**config.mk**
```make
export PLATFORM = asap7
export DESIGN_NAME = message_lane_sched
export DESIGN_NICKNAME = d
export VERILOG_FILES = /design/src/rtl/message_lane_sched.sv
export SDC_FILE = /design/constraint.sdc
export NUM_CORES = 1
export LEC_CHECK = 0
export BUFFER_PORTS_ARGS = -buffer_cell BUFx2_ASAP7_75t_R
export CAP_MARGIN = 30
export CORE_AREA = 1.5 1.5 38.8 39
export CORNER = TC
export DETAILED_ROUTE_END_ITERATION = 16
export DIE_AREA = 0 0 40.3 40.5
export PLACE_DENSITY = 0.66
export SLEW_MARGIN = 20
export SYNTH_ARGS = -nofsm -noshare
export SYNTH_HDL_FRONTEND = slang
export SYNTH_SLANG_ARGS = --single-unit
```
**constraint.sdc**
```tcl
# times in ps, capacitances in fF
create_clock -name clk -period 300 [get_ports clk]
set_input_delay 60 -clock clk [delete_from_list [all_inputs] [get_ports clk]]
set_output_delay 60 -clock clk [all_outputs]
set_load 3 [all_outputs]
```
**src/rtl/message_lane_sched.sv**
```systemverilog
// Three-lane message batcher: collects up to three messages, then
// presents them together with message_en held for HOLD_CYC cycles.
module message_lane_sched #(
   parameter int MSG_W       = 256,
   parameter int CTRL_W      = 4,
   parameter int MUX_DEFAULT = 0,
   parameter int TMO         = 8,
   parameter int HOLD_CYC    = 4
) (
   input  logic              clk,
   input  logic              rst,
   input  logic              in_valid,
   output logic              in_ready,
   input  logic [MSG_W-1:0]  in_message,
   input  logic [CTRL_W-1:0] in_ctrl,
   output logic              message_en,
   output logic [MSG_W-1:0]  message_1,
   output logic [MSG_W-1:0]  message_2,
   output logic [MSG_W-1:0]  message_3,
   output logic [CTRL_W-1:0] message_mux_control_m1,
   output logic [CTRL_W-1:0] message_mux_control_m2,
   output logic [CTRL_W-1:0] message_mux_control_m3,
   output logic              batch_done,
   output logic [1:0]        batch_cnt,
   output logic              ctrl_err
);

   typedef enum logic [1:0] {IDLE, COLLECT, ISSUE} state_t;

   localparam logic [CTRL_W-1:0] DEF       = CTRL_W'(MUX_DEFAULT);
   localparam logic [7:0]        TMO_LAST  = 8'(TMO - 1);
   localparam logic [7:0]        HOLD_LAST = 8'(HOLD_CYC - 1);

   state_t            state_q, state_d;
   logic [7:0]        tmr_q, tmr_d;
   logic [7:0]        hold_q, hold_d;
   logic [1:0]        cnt_q, cnt_d;
   logic              en_q, en_d;
   logic              done_q, done_d;
   logic              err_q, err_d;
   logic [MSG_W-1:0]  msg_q [3];
   logic [MSG_W-1:0]  msg_d [3];
   logic [CTRL_W-1:0] ctl_q [3];
   logic [CTRL_W-1:0] ctl_d [3];
   logic              xfer, load;

   assign in_ready = (state_q != ISSUE);
   assign xfer     = in_valid && in_ready;
   assign load     = xfer && (in_ctrl != DEF);

   always_comb begin
      state_d = state_q;
      tmr_d   = tmr_q;
      hold_d  = hold_q;
      cnt_d   = cnt_q;
      en_d    = en_q;
      done_d  = 1'b0;
      err_d   = xfer && (in_ctrl == DEF);
      for (int i = 0; i < 3; i++) begin
         msg_d[i] = msg_q[i];
         ctl_d[i] = ctl_q[i];
      end
      unique case (state_q)
         IDLE: begin
            if (load) begin
               msg_d[0] = in_message;
               ctl_d[0] = in_ctrl;
               cnt_d    = 2'd1;
               tmr_d    = 8'd0;
               state_d  = COLLECT;
            end
         end
         COLLECT: begin
            tmr_d = tmr_q + 8'd1;
            if (load) begin
               for (int i = 0; i < 3; i++) begin
                  if (cnt_q == 2'(i)) begin
                     msg_d[i] = in_message;
                     ctl_d[i] = in_ctrl;
                  end
               end
               cnt_d = cnt_q + 2'd1;
            end
            // A load on the timeout cycle still rides in this batch.
            if ((load && cnt_q == 2'd2) || tmr_q == TMO_LAST) begin
               state_d = ISSUE;
               en_d    = 1'b1;
               hold_d  = 8'd0;
               tmr_d   = 8'd0;
               done_d  = (HOLD_LAST == 8'd0);
            end
         end
         ISSUE: begin
            if (hold_q == HOLD_LAST) begin
               state_d = IDLE;
               en_d    = 1'b0;
               cnt_d   = 2'd0;
               hold_d  = 8'd0;
               for (int i = 0; i < 3; i++) begin
                  msg_d[i] = '0;
                  ctl_d[i] = DEF;
               end
            end else begin
               hold_d = hold_q + 8'd1;
               done_d = (hold_q + 8'd1 == HOLD_LAST);
            end
         end
         default: state_d = IDLE;
      endcase
   end

   always_ff @(posedge clk) begin
      if (rst) begin
         state_q <= IDLE;
         tmr_q   <= 8'd0;
         hold_q  <= 8'd0;
         cnt_q   <= 2'd0;
         en_q    <= 1'b0;
         done_q  <= 1'b0;
         err_q   <= 1'b0;
         for (int i = 0; i < 3; i++) begin
            msg_q[i] <= '0;
            ctl_q[i] <= DEF;
         end
      end else begin
         state_q <= state_d;
         tmr_q   <= tmr_d;
         hold_q  <= hold_d;
         cnt_q   <= cnt_d;
         en_q    <= en_d;
         done_q  <= done_d;
         err_q   <= err_d;
         for (int i = 0; i < 3; i++) begin
            msg_q[i] <= msg_d[i];
            ctl_q[i] <= ctl_d[i];
         end
      end
   end

   assign message_en             = en_q;
   assign batch_done             = done_q;
   assign batch_cnt              = cnt_q;
   assign ctrl_err               = err_q;
   assign message_1              = msg_q[0];
   assign message_2              = msg_q[1];
   assign message_3              = msg_q[2];
   assign message_mux_control_m1 = ctl_q[0];
   assign message_mux_control_m2 = ctl_q[1];
   assign message_mux_control_m3 = ctl_q[2];

endmodule

```
# ---- After elaboration in Yosys (flattened, before gate mapping)
# Memory sizes are Yosys's and may differ from the RTL's.
# Index checks and enable logic that the tools add are counted.
dict set report op_classes {
  n_addsub 3
  n_eq_ne 12
  mux 40
  n_bitwise 7
  reduce_logical 18
}
# cell n
set ops {}
lappend ops {{256-bit 2-to-1 mux} 7}
lappend ops {{768-bit 2-to-1 mux} 2}
lappend ops {{512-bit case mux with 2 select lines} 1}
lappend ops {{256-bit case mux with 3 select lines} 1}
lappend ops {{8-bit case mux with 2 select lines} 3}
lappend ops {{8-bit 2-to-1 mux} 4}
lappend ops {{4-bit 2-to-1 mux} 7}
lappend ops {{12-bit 2-to-1 mux} 2}
lappend ops {{8-bit by 1-bit adder with 8-bit output, second input constant} 2}
lappend ops {{8-bit by 2-bit == test with 1-bit output, second input constant} 2}
lappend ops {{2-bit case mux with 3 select lines} 2}
lappend ops {{4-bit case mux with 3 select lines} 1}
lappend ops {{2-bit != test, second input constant} 5}
lappend ops {{8-bit by 3-bit == test with 1-bit output, second input constant} 1}
lappend ops {{2-bit 2-to-1 mux} 4}
lappend ops {{1-bit OR} 6}
lappend ops {{3-bit AND reduction} 2}
lappend ops {{1-bit 2-to-1 mux} 5}
lappend ops {{2-bit by 1-bit == test with 1-bit output, second input constant} 2}
lappend ops {{2-bit == test, second input constant} 2}
lappend ops {{1-bit logical AND} 4}
lappend ops {{2-bit logical NOT} 2}
lappend ops {{4-bit logical NOT} 1}
lappend ops {{2-bit AND reduction} 2}
lappend ops {{9 further kinds} 10}
dict set report word_totals {
  regBits 23
  ramBits 780
  inputBits 263
  output_inout_bits 786
  word_cells 89
  n_memories 2
}
# memory words width read_ports rd_clocked_by_memory_dff write_ports line_no
set mem_list {}
lappend mem_list {msg_q 3 256 3 0 3 41} ;# logic [MSG_W-1:0] msg_q [3];
lappend mem_list {ctl_q 3 4 3 0 3 43} ;# logic [CTRL_W-1:0] ctl_q [3];

# ---- Logic depth before layout (Yosys ltp)
# Gate-level depths: netlist (run 1).
dict set report depth {
  depth_word 7
  depth_mapped 8
  mapped_depth_nobuf 5
}

# ---- Worst setup path after synthesis (run 1)
# OpenSTA, ideal clock, no wires.
dict set report synth_timing {
  path_type {in2reg}
  from {input in_ctrl[3]}
  to {memory msg_q[2][155] (netlist: msg_q[0][667])}
  setup_ps 19.8
  arrival_time_ps 280.4
  required_ps 280.2
  slack_ps -0.2
  cell_stages 8
  n_path_buf 4
  path_cell_list {OR4x1 BUFx4f AND3x2 BUFx3 AOI21x1 BUFx4f BUFx3 AO21x1}
}
# item line_no
set synth_lines {}
lappend synth_lines {{start, declared} 15} ;# input logic [CTRL_W-1:0] in_ctrl,
lappend synth_lines {{end, declared} 41}

==> results by group, run 1 <==
Floorplanning
  – Core area: between 1000 and 1500 sq um
  – Die W: 40.3 microns
  – Die height: roughly 40 microns
  – Row count: 138
  – Initial Utilization: 0.398
  – Die area: 1630 sq um
  – I/O pin total: approximately 1,000

Global routing
  – Largest net degree at the start of global routing: just under 90
  – First-pass GRT wire length: ~28,000 microns
  – Grt ovf: 0
  – Vias in the first global route: roughly 43,000
  – Total GRT Usage: 0.138

Route
  – First-pass DRT Iterations: 4
  – Drt wl/cell: approximately 3.3 microns
  – DR vias/cell: 8.24
  – Drt initial violations: 1,326
  – Drt total wl: 20,200 microns
  – DRC viols: 0
  – M4 routed WL: roughly 3300 microns
  – WL M3: approximately 9300 microns
  – Routed via count: around 50,000
  – Routed length on M2: between 6000 and 7000 microns
  – Antenna Violating Nets Remaining: 0

Setup path
  – Arrival @ worst endpoint: 410 ps
  – Crit end category: flop
  – Flop2flop setup slack: -25 ps
  – Startpoint Class: flop
  – Worst reg2reg path depth: 7
  – Crit path max fanout: 28
  – Worst Path Required: ~380 ps
  – Reg2reg end: msg_q[0][650]$_SDFFE_PP0P_
  – Crit path kind: reg2reg
  – RR Startpoint: state_q[0]$_SDFFE_PP0P_

Pwr
  – Internal power: roughly 5000 uW
  – Clock power frac: 0.357
  – LEAKAGE: ~0.72 uW
  – Switching share of total power: 0.267
  – Cell Pwr Density: between 9000 and 10,000 nW/um^2
  – Combinational share of power: 0.152
  – Seq pwr share: 0.491
  – Sw power: around 1800 uW
  – Power Total: slightly below 7000 uW
  – VDD IR-drop max: about 5700 uV

Placement
  – Placed Cells: around 5,700
  – Placement Setup Slack: -33.3 ps
  – GPL Wtd Cong: about 0.60
  – Port bufs: 1,048
  – DP HPWL: about 14,000 microns

Timing
  – Final Skew: 11.5 ps
  – Worst rel slew slack: 0.143
  – Worst-Margin Slew: 274 ps
  – WHS: approximately 7.7 ps
  – Final worst path period need: 325 ps
  – Final Hold Fails: 0
  – Setup-failing EPs final: 461
  – RSZ-0062 raised after global routing: yes
  – Fmax achieved: 3070 MHz
  – Slew Viols, Final: 0
  – Final setup margin: -25.5 ps
  – Final critical-path share of the clock period: 1.08

Status
  – Failing checks: setup timing
  – Status: finished, violations left

Clocking
  – Clock Latency Late Sink: between 100 and 150 ps
  – Clock root cell: BUFx8
  – Total CTS buffers: 45
  – Clock sinks: 803
  – Reg clk slew, reported paths: 18 ps
  – CTS tree: done
  – H-tree depth: 2
  – Clk buf depth: 3

Synthesis
  – Yosys reg bits: around 800
  – Largest cells by area after synthesis: DFFHQNx1, AND4x1, AO21x1, NOR2x1, BUFx2
  – Syn nets: just under 5,000
  – Syn_area_per_cell: around 0.12 sq um
  – Cell accounting for the most synthesized area: DFFHQNx1
  – Syn Std Cell Area: roughly 550 sq um
  – Netlist cell types: 35
  – Synth Instances: 4,585
  – Async S/R FF share, synth: 0
  – Yosys warning count: 3
  – Main synth FF type: DFFHQNx1
  – Top cell type's share of synthesized area: 0.424
  – Sequential fraction of the synthesis area: 0.424

Hold path
  – Worst hold start: in_message[82]
  – HP Class: in2reg
  – WHS Path Cells: 4
  – Worst Hold End: msg_q[0][82]$_SDFFE_PP0P_

Final layout
  – Final std cells w/o fill: between 6,000 and 7,000
  – Share of cells above drive strength 1: 0.393
  – Layout area overhead: 23.9%
  – Ant. Diodes: 0
  – Final #Nets: 6,015
  – Most frequent cells in the layout: BUFx2, DFFHQNx1, INVx1, AND4x1, AO21x1
  – Most common cell after layout, fill and taps aside: BUFx2

Job
  – # Max-Cap Violations: 0
[synthesized netlist by cell type, types with 4 or more instances]
cell type  count
DFFHQNx1     803
INVx1        796
AND4x1       531
AO21x1       528
NOR2x1       528
BUFx2        490
AND5x1       264
OA211x2      263
OA21x2       262
BUFx3         26
AND3x1        18
BUFx4f         9
OAI21x1        9
NAND2x1        7
AND2x2         6
OR4x1          6
OR2x2          5
OR5x1          5
AOI21x1        4
OR3x1          4
[worst max path at each step]
stage,start,slack (ps),to
after floorplan,in_ctrl[3],3,msg_q[0][567]$_SDFFE_PP0P_
after global placement,in_ctrl[0],-31,msg_q[0][566]$_SDFFE_PP0P_
after detailed placement,in_ctrl[0],-33,msg_q[0][580]$_SDFFE_PP0P_
after CTS,state_q[1]$_SDFFE_PP0P_,-12,in_ready
after global routing,state_q[0]$_SDFFE_PP0P_,-27,msg_q[0][650]$_SDFFE_PP0P_
final,state_q[0]$_SDFFE_PP0P_,-25,msg_q[0][650]$_SDFFE_PP0P_
[routing by layer]
layer,vias up,part of all wire,global-route usage
M7,-,0,0
M4,757,0.16,0.0641
M6,0,0.000099,0
M1,18100,-,-
M2,27000,0.33,0.308
M3,4705,0.46,0.267
M5,6,0.048,0.0399
[cell type report]
| class | count | area, sq um |
|---|---|---|
| timing repair buffer | 1647 | 142 |
| timing repair inverter | 1 | 0.0875 |
| inverter | 797 | 35.0 |
| fill | 7076 | 704 |
| tap | 346 | 10.1 |
| clock buffer | 71 | 18.4 |
| clock inverter | 5 | 0.919 |
| sequential | 803 | 234 |
| multi-input combinational | 2457 | 244 |
[flip-flops by register name, summed over array words and instances, names as in the netlist]
| register | flops |
|---|---|
| batch_cnt | 2 |
| batch_done | 1 |
| ctl_q | 12 |
| ctrl_err | 1 |
| hold_q | 8 |
| message_en | 1 |
| msg_q | 768 |
| state_q | 2 |
| tmr_q | 8 |
[critical path, stage by stage, from the launching register on]
cell and delay (ps):
DFFHQNx1 56, BUFx3 27, INVx1 19, AND2x2 32
BUFx10 29, BUFx6f 41, AND5x1 44, AO21x1 18
[through the flow]
stage                     cell area [sq um]  utilization  setup TNS [ps]
after floorplan                         552            -               0
after global placement                  633        0.456          -15664
after detailed placement                633        0.456          -16812
after CTS                               680        0.490           -1069
after global routing                    684        0.493           -8568
final                                   684        0.493           -4929
[kinds of logic (layout without fill, tap and decap cells)]
group | count (synthesis) | after routing | synth area share
simple gates | 1380 | 1380 | 0.248
flops | 803 | 803 | 0.424
buf+inv | 1325 | 2521 | 0.135
compound gates | 1075 | 1075 | 0.193
xor+xnor | 2 | 2 | 0.000581
[power groups by stage]
stage | logic (uW) | registers, uW | clock network, uW
after global routing | 1070 | 3350 | 2530
after detailed placement | 933 | 3470 | 0
final | 1040 | 3360 | 2440
after floorplan | 588 | 3460 | 0
after global placement | 932 | 3470 | 0
after CTS | 1020 | 3360 | 2440
[repair_timing]
| item | CTS | global route |
|---|---|---|
| hold buffers | 298 | 6 |
| gates cloned | 11 | 14 |
| setup endpoints to repair | 210 | 631 |
| setup buffers | 13 | 7 |
| resized for setup | 59 | 40 |
| pin swaps | 14 | 4 |
| hold endpoints to repair | 750 | 6 |
Power figures use the tool's default switching activity.
==> inputs of run 2 (changes only) <==
--- a/config.mk
+++ b/config.mk
@@ -11,7 +11,7 @@
 export CORNER = TC
 export DETAILED_ROUTE_END_ITERATION = 16
 export DIE_AREA = 0 0 40.3 40.5
-export PLACE_DENSITY = 0.66
+export SETUP_SLACK_MARGIN = 20.0
 export SLEW_MARGIN = 20
 export SYNTH_ARGS = -nofsm -noshare
 export SYNTH_HDL_FRONTEND = slang
==> constraint.sdc (replaced) <==
# times in ps, capacitances in fF
create_clock -name clk -period 390 [get_ports clk]
set_input_delay 78 -clock clk [delete_from_list [all_inputs] [get_ports clk]]
set_output_delay 78 -clock clk [all_outputs]
set_load 3 [all_outputs]
==> results by group, run 2 (synthesized netlist as in run 1, its figures left out) <==
Setup path
  – Startpoint Class: flop
  – Worst Path Required: 487 ps (+102 ps)
  – Arrival @ worst endpoint: 463 ps (+54 ps)
  – Top delay family on crit path: simple AND/OR/NAND/NOR gates
  – Flop2flop setup slack: 23 ps (+49 ps)
  – Crit-path slowest cell: OA211x2
  – Crit path max fanout: 61 (+120%)
  – Worst reg2reg path depth: 6 (-1)
  – Reg2reg end: msg_q[0][388]$_SDFFE_PP0P_
  – Crit end category: flop
  – Top cell by count, worst path: BUFx6f
  – CP bufs+invs: 2 (-2)
  – Critical path's largest stage delay: 72 ps (+15 ps)
  – RR Startpoint: hold_q[1]$_SDFFE_PP0P_
  – Worst path cell trace: OR2x2 -> OR5x1 -> BUFx6f -> BUFx6f -> OA211x2 -> OA21x2
  – Crit path kind: reg2reg

Placement
  – DP HPWL: 14,500 microns (+0.86%)
  – GPL Wtd Cong: 0.600 (about the same)
  – Port bufs: 1,048 (unchanged)

Route
  – First-pass DRT Iterations: 4 (unchanged)
  – Antenna Violating Nets Remaining: 0 (unchanged)
  – DR vias/cell: 8.42 (+2.2%)
  – DRC viols: 0 (unchanged)
  – Routed via count: 49,000 (-2.9%)
  – Drt initial violations: 1,193 (-10%)
  – Drt wl/cell: 3.48 microns (+5.7%)
  – Drt total wl: 20,300 microns (+0.48%)

Pwr
  – LEAKAGE: 0.667 uW (-7.9%)
  – VDD IR-drop max: 4950 uV (-13%)
  – Power Total: 5220 uW (-24%)
  – Cell Pwr Density: 8020 nW/um^2 (-20%)

Hold path
  – Worst hold start: in_message[211]
  – WHS Path Cells: 3 (-1)
  – HP Class: in2reg
  – Worst Hold End: msg_q[0][211]$_SDFFE_PP0P_

Clocking
  – Reg clk slew, reported paths: 17 ps (about the same)
  – Clk buf depth: 3 (unchanged)
  – Clock root cell: BUFx8
  – Clock Latency Late Sink: 105 ps (+3 ps)
  – Total CTS buffers: 46 (+2.2%)
  – H-tree depth: 2 (unchanged)
  – Clock sinks: 803 (unchanged)
  – CTS tree: done

Global routing
  – Gr busiest metal: M2
  – Largest net degree at the start of global routing: 97 (+11%)
  – M2 layer usage reported by global route: 0.304 (-0.00456)
  – GR M4 Demand/Resource: 0.0743 (+0.0102)
  – Grt ovf: 0 (unchanged)
  – Total GRT Usage: 0.139 (+0.000916)
  – Vias in the first global route: 41,700 (-4.1%)
  – GR Util M3: 0.273 (+0.00617)
  – First-pass GRT wire length: 28,000 microns (-0.40%)

Final layout
  – Share of cells above drive strength 1: 0.359 (-0.0345)
  – Register Area: 234 sq um (about the same)
  – Area occupied by multi-input gates: 244 sq um (-0.19%)
  – Layout area overhead: 17.9%
  – Reg with most FFs: msg_q
  – Ant. Diodes: 0 (unchanged)
  – Largest regs: msg_q (768), ctl_q (12)
  – Most common cell after layout, fill and taps aside: BUFx2
  – Max reg flops: 768 (unchanged)
  – Most frequent cells in the layout: BUFx2, DFFHQNx1, INVx1, AND4x1
  – Final #Nets: 5,702 (-5.2%)
  – # fillers: 7,412 (+4.7%)

Timing
  – Final worst path period need: 367 ps (+41.3 ps)
  – Final critical-path share of the clock period: 0.940 (-0.145)
  – Slew Viols, Final: 0 (unchanged)
  – Setup TNS: 0 ps (+4929 ps)
  – RSZ-0062 raised after global routing: no
  – Setup-failing EPs final: 0 (-100%)
  – Final Hold Fails: 0 (unchanged)
  – Worst-Margin Slew: 261 ps (-13.0 ps)
  – Final Skew: 11.9 ps (+0.404 ps)
  – Fmax achieved: 2730 MHz (-11%)
  – Worst rel slew slack: 0.183 (+0.0405)

Floorplanning
  – Die area: 1630 sq um (unchanged)
  – Row count: 138 (unchanged)
  – Initial Utilization: 0.398 (unchanged)
  – Die W: 40.3 microns (unchanged)
  – I/O pin total: 1,049 (unchanged)
  – Core area: 1390 sq um (unchanged)
  – Die height: 40.5 microns (unchanged)

Status
  – Status: finished clean

Job
  – # Max-Cap Violations: 0 (unchanged)
==> run 2: worst max-delay path by stage <==
stage                                             to  cells past startpoint  slack, ps               startpoint
after floorplan           msg_q[0][667]$_SDFFE_PP0P_                      8         72               in_ctrl[3]
after global placement    msg_q[0][469]$_SDFFE_PP0P_                      7         20               in_ctrl[2]
after detailed placement  msg_q[0][476]$_SDFFE_PP0P_                      7         18               in_ctrl[2]
after CTS                                   in_ready                      5         24  state_q[0]$_SDFFE_PP0P_
after global routing      msg_q[0][260]$_SDFFE_PP0P_                      6         20   hold_q[1]$_SDFFE_PP0P_
final                     msg_q[0][388]$_SDFFE_PP0P_                      6         23   hold_q[1]$_SDFFE_PP0P_
==> run 2: area by class of cell <==
type / instances / area share
Timing Repair Buffer: 1332 / 0.166
Sequential cell: 803 / 0.360
Multi-Input combinational cell: 2457 / 0.374
Timing Repair inverter: 2 / 0.000269
Clock inverter: 7 / 0.00163
Inverter: 797 / 0.0539
Clock buffer: 78 / 0.0291
Tap cell: 346 / 0.0155
==> run 2: per-layer routing <==
metal	vias to the layer above	wire [microns]
M6	0	6
M7	-	0
M5	16	812
M1	17400	-
M2	26500	6840
M3	4280	9340
M4	753	3270
==> run 2: power by group <==
group	switching (uW)	internal [uW]
sequential	46.1	2540
combinational	450	272
clock	909	1010
==> run 2: per-stage QoR <==
stage	instance area, sq um	std cells	hold slack, ps	utilization	worst slack (ps)
finish	651	5822	9.20	0.469	23.2
global route	651	5822	0.0511	0.469	20.0
CTS	650	5814	0.0116	0.468	23.7
detailed placement	623	5646	69.1	0.449	17.7
global placement	623	5646	69.5	0.449	19.8
floorplan	552	4585	70.5	-	71.8
==> run 2: worst register-to-register path: stages (launching register included) <==
cell      delay [ps]
DFFHQNx1          69
OR2x2             42
OR5x1             59
BUFx6f            28
BUFx6f            28
OA211x2          109
OA21x2            26
==> run 2: repair_timing <==
item                                    CTS  global route
hold buffers                             75             0
pin swaps                                 1             1
gates resized for setup                   7             0
endpoints found under the hold margin   101             0
endpoints found under the setup margin    1             1
setup buffers                             5             5
cloned                                    3             1
==> inputs of run 3 (changes only) <==
--- a/config.mk
+++ b/config.mk
@@ -11,6 +11,7 @@
 export CORNER = TC
 export DETAILED_ROUTE_END_ITERATION = 16
 export DIE_AREA = 0 0 40.3 40.5
+export RECOVER_POWER = 50
 export SETUP_SLACK_MARGIN = 20.0
 export SLEW_MARGIN = 20
 export SYNTH_ARGS = -nofsm -noshare
==> results by group, run 3 (synthesized netlist as in run 1, its figures left out) <==
Route
  – DR vias/cell: 8.47 (+0.60%)
  – First-pass DRT Iterations: 5 (+1)
  – DRC viols: 0 (unchanged)
  – Antenna Violating Nets Remaining: 0 (unchanged)
  – Drt total wl: 20,300 microns (about the same)
  – Routed via count: 49,300 (+0.60%)
  – Drt initial violations: 1,218 (+2.1%)
  – Drt wl/cell: 3.48 microns (about the same)

Timing
  – Setup-failing EPs final: 0 (unchanged)
  – Final Skew: 12.6 ps (+0.669 ps)
  – Slew Viols, Final: 0 (unchanged)
  – Fmax achieved: 2730 MHz (about the same)
  – Final critical-path share of the clock period: 0.940 (about the same)
  – RSZ-0062 raised after global routing: no
  – Final Hold Fails: 0 (unchanged)
  – Worst-Margin Slew: 268 ps (+6.98 ps)
  – Setup TNS: 0 ps (unchanged)
  – WHS: 9.32 ps (+0.118 ps)
  – Worst rel slew slack: 0.161 (-0.0218)
  – Final worst path period need: 367 ps (-0.246 ps)

Clocking
  – H-tree depth: 2 (unchanged)
  – Reg clk slew, reported paths: 18 ps (about the same)
  – Clock Latency Late Sink: 105 ps (about the same)
  – Total CTS buffers: 46 (unchanged)
  – Clock root cell: BUFx8
  – CTS tree: done
  – Clock sinks: 803 (unchanged)
  – Clk buf depth: 3 (unchanged)

Final layout
  – Largest regs: msg_q (768), ctl_q (12)
  – Max reg flops: 768 (unchanged)
  – Share of cells above drive strength 1: 0.358 (about the same)
  – Most frequent cells in the layout: BUFx2, DFFHQNx1, INVx1, AND4x1
  – Layout area overhead: 17.9% (about the same)
  – Most common cell after layout, fill and taps aside: BUFx2
  – # fillers: 7,413 (+0.013%)
  – Area occupied by multi-input gates: 244 sq um (about the same)
  – Ant. Diodes: 0 (unchanged)
  – Register Area: 234 sq um (unchanged)
  – Reg with most FFs: msg_q
  – Final #Nets: 5,702 (unchanged)

Global routing
  – Grt ovf: 0 (unchanged)
  – Total GRT Usage: 0.139 (unchanged)
  – First-pass GRT wire length: 28,000 microns (unchanged)
  – Largest net degree at the start of global routing: 97 (unchanged)
  – Vias in the first global route: 41,700 (unchanged)

Floorplanning
  – Die W: 40.3 microns (unchanged)
  – Core area: 1390 sq um (unchanged)
  – I/O pin total: 1,049 (unchanged)
  – Die height: 40.5 microns (unchanged)
  – Die area: 1630 sq um (unchanged)
  – Initial Utilization: 0.398 (unchanged)
  – Row count: 138 (unchanged)

Placement
  – GPL Wtd Cong: 0.600 (unchanged)
  – Port bufs: 1,048 (unchanged)
  – DP HPWL: 14,500 microns (unchanged)

Hold path
  – HP Class: in2reg

Status
  – Status: finished clean

Pwr
  – LEAKAGE: 0.666 uW (-0.17%)
  – Cell Pwr Density: 8020 nW/um^2 (about the same)
  – VDD IR-drop max: 4930 uV (-0.35%)

Setup path
  – Crit path max fanout: 61 (unchanged)
  – Crit path kind: reg2reg
  – Startpoint Class: flop
  – Crit end category: flop
  – Worst Path Required: 487 ps (about the same)
  – Arrival @ worst endpoint: 464 ps (about the same)

Job
  – # Max-Cap Violations: 0 (unchanged)
-- run 3: layer usage --
layer	up-vias	track usage	wire length, microns
M1	17400	-	-
M7	-	0	0
M2	26800	0.304	6820
M6	2	0	0
M5	12	0.0316	814
M4	726	0.0743	3290
M3	4312	0.273	9330
-- run 3: critical path, cell delays in order (launching register included) --
cell	delay, ps
DFFHQNx1	54
BUFx3	24
BUFx3	23
OR4x1	48
BUFx3	27
BUFx6f	25
OA211x2	70
OA21x2	25
-- run 3: what timing repair did --
item | in CTS | in global routing
endpoints found under the setup margin | 1 | 1
pin swaps | 1 | 1
endpoints found under the hold margin | 101 | 0
setup buffers | 5 | 5
gates cloned | 3 | 1
hold buffers | 75 | 0
gates resized for setup | 7 | 0
-- run 3: layout make-up --
| class | instances | area share |
|---|---|---|
| multi-input cells | 2457 | 0.374 |
| repair buffers | 1332 | 0.165 |
| flip-flops and latches | 803 | 0.360 |
| inverters | 797 | 0.0539 |
| well taps | 346 | 0.0155 |
| repair inverters | 2 | 0.000269 |
| clock buffers | 78 | 0.0291 |
| clock inverters | 7 | 0.00164 |
-- run 3: worst paths after layout --
path | startpoint | to | slack [ps] | cells after the start
worst min register to register | message_en$_SDFFE_PP0P_ | message_en$_SDFFE_PP0P_ | 70 | 3
worst max-delay path | state_q[0]$_SDFFE_PP0P_ | msg_q[0][332]$_SDFFE_PP0P_ | 23 | 7
worst min-delay path | in_message[211] | msg_q[0][211]$_SDFFE_PP0P_ | 9 | 3
worst max register to register | state_q[0]$_SDFFE_PP0P_ | msg_q[0][332]$_SDFFE_PP0P_ | 23 | 7
-- run 3: metrics by stage --
| stage | utilization | cells | setup slack, ps | total power (uW) | instance area, sq um |
|---|---|---|---|---|---|
| after floorplan | - | 4585 | 71.8 | 3110 | 552 |
| after global placement | 0.449 | 5646 | 19.8 | 3370 | 623 |
| after detailed placement | 0.449 | 5646 | 17.7 | 3370 | 623 |
| after CTS | 0.468 | 5814 | 23.7 | 5220 | 650 |
| after global routing | 0.469 | 5822 | 20.0 | 5310 | 651 |
| final | 0.469 | 5822 | 23.5 | 5220 | 651 |
-- run 3: power by group --
group / switching [uW] / internal, uW
clock: 909 / 1010
sequential: 46.1 / 2540
combinational: 450 / 271
total: 1400 / 3820
